File: src/rtl/b_dly_pkg.sv
// Shared types and helpers for the delay-line code controller and its vote unit.
package b_dly_pkg;

  typedef enum logic [1:0] {
    ST_IDLE,
    ST_SETTLE,
    ST_SAMPLE,
    ST_EVAL
  } state_t;

  // Channel-index width; a single channel still needs a 1-bit select.
  function automatic int ch_w(input int nch);
    return (nch > 1) ? $clog2(nch) : 1;
  endfunction

  function automatic int sel_lo(input int ch, input int sel_w);
    return ch * sel_w;
  endfunction

endpackage

File: src/rtl/b_dly_vote.sv
// Phase-detector sampler: counts 2^AVG_W samples and majority-votes the ones seen.
module b_dly_vote #(
  parameter int AVG_W = 3
) (
  input  logic i_clk,
  input  logic i_rstn,
  input  logic i_clr,
  input  logic i_en,
  input  logic i_pd,
  output logic o_last,
  output logic o_major
);

  localparam logic [AVG_W:0] HALF = (AVG_W + 1)'(1 << (AVG_W - 1));

  logic [AVG_W-1:0] cnt_q;
  logic [AVG_W:0]   ones_q;

  always_ff @(posedge i_clk) begin
    if (!i_rstn || i_clr) begin
      cnt_q  <= '0;
      ones_q <= '0;
    end else if (i_en) begin
      cnt_q  <= cnt_q + 1'b1;
      ones_q <= ones_q + (AVG_W + 1)'(i_pd);
    end
  end

  assign o_last  = i_en & (&cnt_q);
  assign o_major = (ones_q > HALF);

endmodule

File: src/rtl/b_dly_line_cal.sv
// Multi-channel delay-code register bank with manual writes and a per-channel
// upward-sweep calibration that locks on the first code the detector calls late.
module b_dly_line_cal
  import b_dly_pkg::*;
#(
  parameter int NCH    = 4,
  parameter int SEL_W  = 8,
  parameter int SETTLE = 4,
  parameter int AVG_W  = 3,
  localparam int CH_W  = ch_w(NCH)
) (
  input  logic                 i_clk,
  input  logic                 i_rstn,
  input  logic                 i_mode,
  input  logic                 i_wr_vld,
  output logic                 o_wr_rdy,
  input  logic [CH_W-1:0]      i_wr_ch,
  input  logic [SEL_W-1:0]     i_wr_sel,
  input  logic                 i_cal_start,
  input  logic [CH_W-1:0]      i_cal_ch,
  input  logic [NCH-1:0]       i_pd,
  output logic [NCH*SEL_W-1:0] o_dly_sel,
  output logic                 o_busy,
  output logic                 o_cal_done,
  output logic                 o_cal_fail
);

  localparam int             CNT_W       = $clog2(SETTLE + 1);
  localparam logic [CNT_W-1:0] SETTLE_LAST = CNT_W'(SETTLE - 1);
  localparam logic [CH_W:0]  NCH_L       = (CH_W + 1)'(NCH);

  state_t           state_q, state_d;
  logic [SEL_W-1:0] code_q [NCH];
  logic [SEL_W-1:0] saved_q;
  logic [CH_W-1:0]  cal_ch_q;
  logic [CNT_W-1:0] settle_q;
  logic             done_q, fail_q;

  logic             code_we, start_acc, done_d, fail_d;
  logic [CH_W-1:0]  code_ch;
  logic [SEL_W-1:0] code_val, cur_code;
  logic             wr_fire, vote_last, vote_major;

  assign o_wr_rdy   = i_rstn & (state_q == ST_IDLE);
  assign o_busy     = i_rstn & (state_q != ST_IDLE);
  assign o_cal_done = done_q;
  assign o_cal_fail = fail_q;
  assign wr_fire    = i_wr_vld & o_wr_rdy;
  assign cur_code   = code_q[cal_ch_q];

  b_dly_vote #(.AVG_W(AVG_W)) u_vote (
    .i_clk   (i_clk),
    .i_rstn  (i_rstn),
    .i_clr   (state_q == ST_SETTLE),
    .i_en    (state_q == ST_SAMPLE),
    .i_pd    (i_pd[cal_ch_q]),
    .o_last  (vote_last),
    .o_major (vote_major)
  );

  always_comb begin
    // NOTE: every output of this block gets a default first, so no path can infer a latch.
    state_d   = state_q;
    code_we   = 1'b0;
    code_ch   = cal_ch_q;
    code_val  = '0;
    start_acc = 1'b0;
    done_d    = 1'b0;
    fail_d    = 1'b0;
    unique case (state_q)
      ST_IDLE: begin
        if (wr_fire) begin
          code_we  = ({1'b0, i_wr_ch} < NCH_L);
          code_ch  = i_wr_ch;
          code_val = i_wr_sel;
        end else if (i_cal_start && i_mode && ({1'b0, i_cal_ch} < NCH_L)) begin
          start_acc = 1'b1;
          code_we   = 1'b1;
          code_ch   = i_cal_ch;
          state_d   = ST_SETTLE;
        end
      end
      ST_SETTLE: if (settle_q == SETTLE_LAST) state_d = ST_SAMPLE;
      ST_SAMPLE: if (vote_last) state_d = ST_EVAL;
      ST_EVAL: begin
        if (vote_major) begin
          done_d  = 1'b1;
          state_d = ST_IDLE;
        end else if (cur_code == '1) begin
          code_we  = 1'b1;
          code_val = saved_q;
          fail_d   = 1'b1;
          state_d  = ST_IDLE;
        end else begin
          code_we  = 1'b1;
          code_val = cur_code + 1'b1;
          state_d  = ST_SETTLE;
        end
      end
      default: state_d = ST_IDLE;
    endcase
    // Losing calibration mode beats any EVAL decision made in the same cycle.
    if (state_q != ST_IDLE && !i_mode) begin
      state_d  = ST_IDLE;
      code_we  = 1'b1;
      code_ch  = cal_ch_q;
      code_val = saved_q;
      done_d   = 1'b0;
      fail_d   = 1'b1;
    end
  end

  // NOTE: state uses non-blocking assignments so every register samples pre-edge values.
  always_ff @(posedge i_clk) begin
    if (!i_rstn) begin
      state_q  <= ST_IDLE;
      saved_q  <= '0;
      cal_ch_q <= '0;
      settle_q <= '0;
      done_q   <= 1'b0;
      fail_q   <= 1'b0;
      // NOTE: the code array is reset because o_dly_sel must read zero after reset.
      for (int k = 0; k < NCH; k++) code_q[k] <= '0;
    end else begin
      state_q  <= state_d;
      done_q   <= done_d;
      fail_q   <= fail_d;
      settle_q <= (state_q == ST_SETTLE) ? settle_q + 1'b1 : '0;
      if (start_acc) begin
        saved_q  <= code_q[i_cal_ch];
        cal_ch_q <= i_cal_ch;
      end
      if (code_we) code_q[code_ch] <= code_val;
    end
  end

  for (genvar k = 0; k < NCH; k++) begin : g_pack
    assign o_dly_sel[sel_lo(k, SEL_W) +: SEL_W] = code_q[k];
  end

endmodule

File: config.mk
export PLATFORM = asap7
export DESIGN_NAME = b_dly_line_cal
export DESIGN_NICKNAME = d
export VERILOG_FILES = /design/src/rtl/b_dly_pkg.sv /design/src/rtl/b_dly_vote.sv /design/src/rtl/b_dly_line_cal.sv
export SDC_FILE = /design/constraint.sdc
export NUM_CORES = 1
export LEC_CHECK = 0
export ABC_AREA = 1
export BUFFER_PORTS_ARGS = -buffer_cell BUFx2_ASAP7_75t_R
export CAP_MARGIN = 20
export CORE_UTILIZATION = 52
export CORNER = BC
export DETAILED_ROUTE_END_ITERATION = 6
export HOLD_SLACK_MARGIN = 8.0
export PLACE_DENSITY_LB_ADDON = 0.3
export SLEW_MARGIN = 20
export SYNTH_ARGS = -nofsm -noshare
export SYNTH_HDL_FRONTEND = slang
export SYNTH_SLANG_ARGS = --single-unit
File: constraint.sdc
# times in ps, capacitances in fF
create_clock -name i_clk -period 260 [get_ports i_clk]
set_input_delay 39 -clock i_clk [delete_from_list [all_inputs] [get_ports i_clk]]
set_output_delay 39 -clock i_clk [all_outputs]
set_load 5 [all_outputs]
[Word-level counts from Yosys, hierarchy flattened]
Memories as Yosys holds them, arrays and structs flattened. A register that Yosys moved wholly into a read port is not among the register bits.
Index checks and enable logic that the tools add are counted.
Word-level totals
  output and inout port bits: 36
  flip-flop bits (word level): 16
  logic and storage cells: 82
  memories kept: 1
  input bits: 21
  memory bits (writable): 32
Memory list
  code_q: words 4, width 8, rd ports 6, clocked after Yosys merged registers in 2, write ports 4, RTL line b_dly_line_cal.sv:33  | logic [SEL_W-1:0] code_q [NCH];
Cells by class
  bitwise gates (word level): 6
  muxes and demuxes: 39
  reduce and logical (&&, ||, !) cells: 14
  order comparisons: 2
  equal/unequal tests: 9
  add/sub/neg operators: 4
Operator list (number)
  8-bit two-way mux: 5
  2-bit two-way mux: 11
  1-bit two-way mux: 19
  8-bit case mux with 2 select lines: 1
  8-bit by 1-bit adder with 8-bit output (second input constant): 1
  8-bit equality test (second input constant): 1
  2-bit case mux with 4 select lines: 1
  8-bit OR reduction: 1
  3-bit by 1-bit adder with 3-bit output (second input constant): 2
  2-bit inequality test (second input constant): 3
  4-bit by 1-bit adder with 4-bit output: 1
  1-bit bitwise AND: 4
  2-bit equality test (second input constant): 2
  4-bit by 3-bit > comparator with 1-bit output (second input constant): 1
  4-bit AND reduction: 1
  3-bit by 2-bit equality test with 1-bit output (second input constant): 1
  1-bit logical NOT: 3
  2-bit by 3-bit < comparator with 1-bit output (second input constant): 1
  3-bit AND reduction: 1
  3-bit OR reduction: 1
  1-bit binary-select mux with 2-bit select: 1
  2-bit by 1-bit equality test with 1-bit output (second input constant): 1
  1-bit logical AND: 2
  2-bit logical NOT: 1
  7 further kinds: 8

[Depth between registers and ports, before layout]
  depth after elaboration: 11
  gate-level depth with buffers: 13
  gate-level depth less buffers: 11

[Modules after synthesis]
A second synthesis with hierarchy kept.
Unflattened totals
  cells, all modules: 471
  area, all modules: 54.646 µm²
By module, submodules not included
  b_dly_line_cal: instances 1, area an instance 49.572 µm², cells each 432, seq. area each 14.872 µm²
  b_dly_vote: instances 1, area an instance 5.074 µm², cells each 39, seq. area each 2.041 µm²

[Worst setup path before layout]
OpenSTA, ideal clock, no wires.
  kind: reg2reg
  start: register state_q[1]
  end: memory code_q[3][1]
  buffers on the path: 0
  library setup time: 11.9 ps
  slack: 32.4 ps
  stages on the path, launching flop included: 11
  arrival: 215.7 ps
  period minus slack after synthesis: 227.6 ps
  data required time: 248.1 ps
  path through: DFFHQNx1 -> AND2x4 -> NOR2x2 -> INVx1 -> OA21x2 -> NAND3x1 -> NAND2x2 -> NOR2x2 -> INVx1 -> AND2x2 -> OAI22x1
RTL lines
  start: declaration: RTL line b_dly_line_cal.sv:32  | state_t state_q, state_d;
  start signal: assignment: RTL line b_dly_line_cal.sv:125  | state_q <= state_d;
  end: declaration: RTL line b_dly_line_cal.sv:33

==> metrics.csv <==
stage,metric,value,unit
clocking,cts_tree,built,
detailed_routing,drt_iter0_markers,54,
setup_path,startpoint_type,flip-flop,
yosys,ys_seq_area_share,31.12,%
die,io_pins,57,
detailed_routing,wl_per_cell,2.025,um
die,start_util,53.59,%
yosys,synth_area_leader_cell,DFFHQNx1,
worst_hold_path,hp-class,in2reg,
yosys,synth_area_leaders,"DFFHQNx1 (31%), NAND2x1 (13%), OAI21x1 (12%), NOR2x1 (7.1%), OA21x2 (6.2%)",
timing,relSlewSlack,69.54,%
yosys,synth.distinct_cells,32,
yosys,postSynthCellCount,454,
setup_path,critPathKind,reg2reg,
clocking,clock_path_buffers,2,
layout,nFillCells,532,
timing,fmax,4016,MHz
timing,final_max_slew_viol_count,0,
die,core_area,101.4,um2
grt,grt_max_degree,18,
detailed_routing,drt_wl_total,1211,um
pwr,power_leakage,38.97,nW
yosys,ys_seq_elements,58,
pwr,powerDensity,17790,nW/um2
layout,nNetsFinal,541,
pwr,vdd_drop_max,5991,uV
detailed_routing,vias,4121,
clocking,htreeDepth,3,
setup_path,end_kind,flip-flop,
setup_path,cp-endpoint,code_q[1][7]$_SDFFCE_PN0P_,
yosys,yosysMostFrequentCell,NAND2x1,
timing,setup_viol,0,
clocking,cts.clk_slew.worst_paths,21,ps
yosys,synth_warnings,1,
timing,fin_setup_tns,0,ps
timing,period_share,95.76,%
layout,diodes,0,
timing,fin_crit,249.0,ps
yosys,synthesis.area,54.35,um2
setup_path,r2r_cells,10,
layout,final_util,61.06,%
detailed_routing,drc,0,
timing,hold_viol_final,0,
detailed_routing,antenna_left,0,
grt,overflow,0,
yosys,synth_commonest_cells,"NAND2x1 (78), INVx1 (65), DFFHQNx1 (58), OAI21x1 (57), NOR2x1 (44)",
timing,tightest_slew,97.47,ps
place,dp.cells,582,
setup_path,r2r_end,code_q[1][7]$_SDFFCE_PN0P_,
setup_path,critPathRequiredTime,292,ps
grt,grt.m2_usage,23.00,%
grt,grt_busiest_layer,M2,
clocking,clk_latency,46,ps
clocking,postCtsSetupRepairBufs,0,
detailed_routing,first_pass_iters,4,
setup_path,rrSetupSlack,11,ps
layout,area_growth,13.92,%
clocking,clock-sinks,58,
setup_path,crit_arrival,281,ps
pwr,p_total,1.101,mW
grt,use_m4,2.593,%
status,outcome,completed,
place,gp_congestion,0.5678,
die,dieHeight,12.22,um
timing,fin_skew,3.742,ps
yosys,synth.top_cell.area_share,31.12,%
clocking,cts_root_buf,BUFx2,
clocking,cts_buffers,9,
layout,fin_cells,598,
grt,grt_first_pass_wirelength,1921,um
yosys,synth.avg_cell_area,0.1197,um2
grt,grt_usage,10.37,%
yosys,async_reset_ff_share,0,%
layout,drive_gt1_share,29.77,%
yosys,synth_fp_nets,475,
place,port_buffers,56,
setup_path,path_max_fanout,17,
grt,first_global_vias,3945,
detailed_routing,vias_per_cell,6.891,
die,rows,37,
grt,m3_usage,21.19,%
yosys,synth_ff_type,DFFHQNx1,
timing,fin_hold_ws,21.02,ps
die,die_area,149.4,um2
run,maxCapViolCount,0,
die,die_x,12.22,um
place,dp_hpwl,922,um
timing,rsz0062_at_grt,false,
==> power by group <==
group	switching (mW)	internal [mW]	total [mW]	leakage, nW
Combinational	0.294	0.156	0.449	28.3
Clock	0.124	0.118	0.242	1.07
Sequential	0.0270	0.383	0.410	9.57
Total	0.445	0.657	1.10	39.0
==> repair_timing <==
| action | CTS | global route |
|---|---|---|
| endpoints found under the setup margin | 0 | 4 |
| hold buffers | 0 | 1 |
| gates resized for setup | 0 | 1 |
| hold endpoints to repair | 0 | 1 |
==> critical path, stage by stage, from the launching register on <==
cell and delay [ps]:
DFFHQNx2 55, BUFx6f 25, OAI21x1 13, NOR2x1 11, NOR2x1 16, NAND2x2 18
NOR2x2 20, AO21x2 30, OAI21x1 13, AOI21x1 17, OAI21x1 13
==> cell usage in the layout (no fill, tap or decap), drive strengths merged <==
master	Yosys	routed
OAI21	57	57
OAI22	4	4
NAND2	83	83
OR2	1	1
AOI21	25	25
AND2	9	9
AO21	16	16
XNOR2	1	1
NOR2	57	57
OA21	33	33
XOR2	1	1
AND4	2	2
NAND3	2	2
AOI22	2	2
DFFHQN	58	58
OA211	5	5
INV	67	68
AO32	8	8
AO221	1	1
NOR3	1	1
AND3	8	8
BUF	13	82
==> stage by stage <==
stage                     area, um2  worst slack, ps
after global routing          61.92            3.867
final                         61.92            11.02
after floorplan               54.35            32.40
after CTS                     61.83            8.558
after detailed placement      60.38            11.28
after global placement        60.38            15.08
==> layer usage <==
| layer | vias up | wire (um) |
|---|---|---|
| M7 | - | 0 |
| M6 | 0 | 0 |
| M5 | 0 | 45 |
| M4 | 50 | 121 |
| M3 | 255 | 598 |
| M2 | 2206 | 445 |
| M1 | 1610 | - |
==> cell type report <==
class,instances,area (um2),share of cell area (%)
multi-input combinational,316,32.95,53.21
sequential,58,16.93,27.34
timing repair buffer,68,5.293,8.547
inverter,67,3.135,5.062
tap,74,2.158,3.485
clock buffer,14,1.385,2.237
clock inverter,1,0.07290,0.1177
==> worst min-delay path by stage <==
stage	from	endpoint	slack [ps]	depth (start not counted)
floorplan	code_q[3][1]$_DFFE_PP_	code_q[3][1]$_DFFE_PP_	38	1
global placement	code_q[3][1]$_DFFE_PP_	code_q[3][1]$_DFFE_PP_	39	1
detailed placement	code_q[3][1]$_DFFE_PP_	code_q[3][1]$_DFFE_PP_	39	1
CTS	i_mode	o_cal_done$_SDFF_PP0_	8	2
global route	i_rstn	o_cal_fail$_SDFF_PN0_	19	2
finish	i_mode	o_cal_done$_SDFF_PP0_	21	3
==> sequential cells by signal, summed over array words and instances, names as in the netlist, named ones only <==
register / cells
cal_ch_q: 2
saved_q: 8
u_vote.cnt_q: 3
o_cal_done: 1
u_vote.ones_q: 4
o_cal_fail: 1
settle_q: 3
code_q: 32
state_q: 2
==> cells by family after synthesis <==
kind of cell | count (synthesis) | share of synthesized area [%]
AND/OR/NAND/NOR | 163 | 28.97
XOR/XNOR | 2 | 0.5901
flip-flops | 58 | 31.12
AO/OA/AOI/OAI | 151 | 31.06
buffers and inverters | 80 | 8.262
No activity file was read; power rests on OpenSTA's default activity.
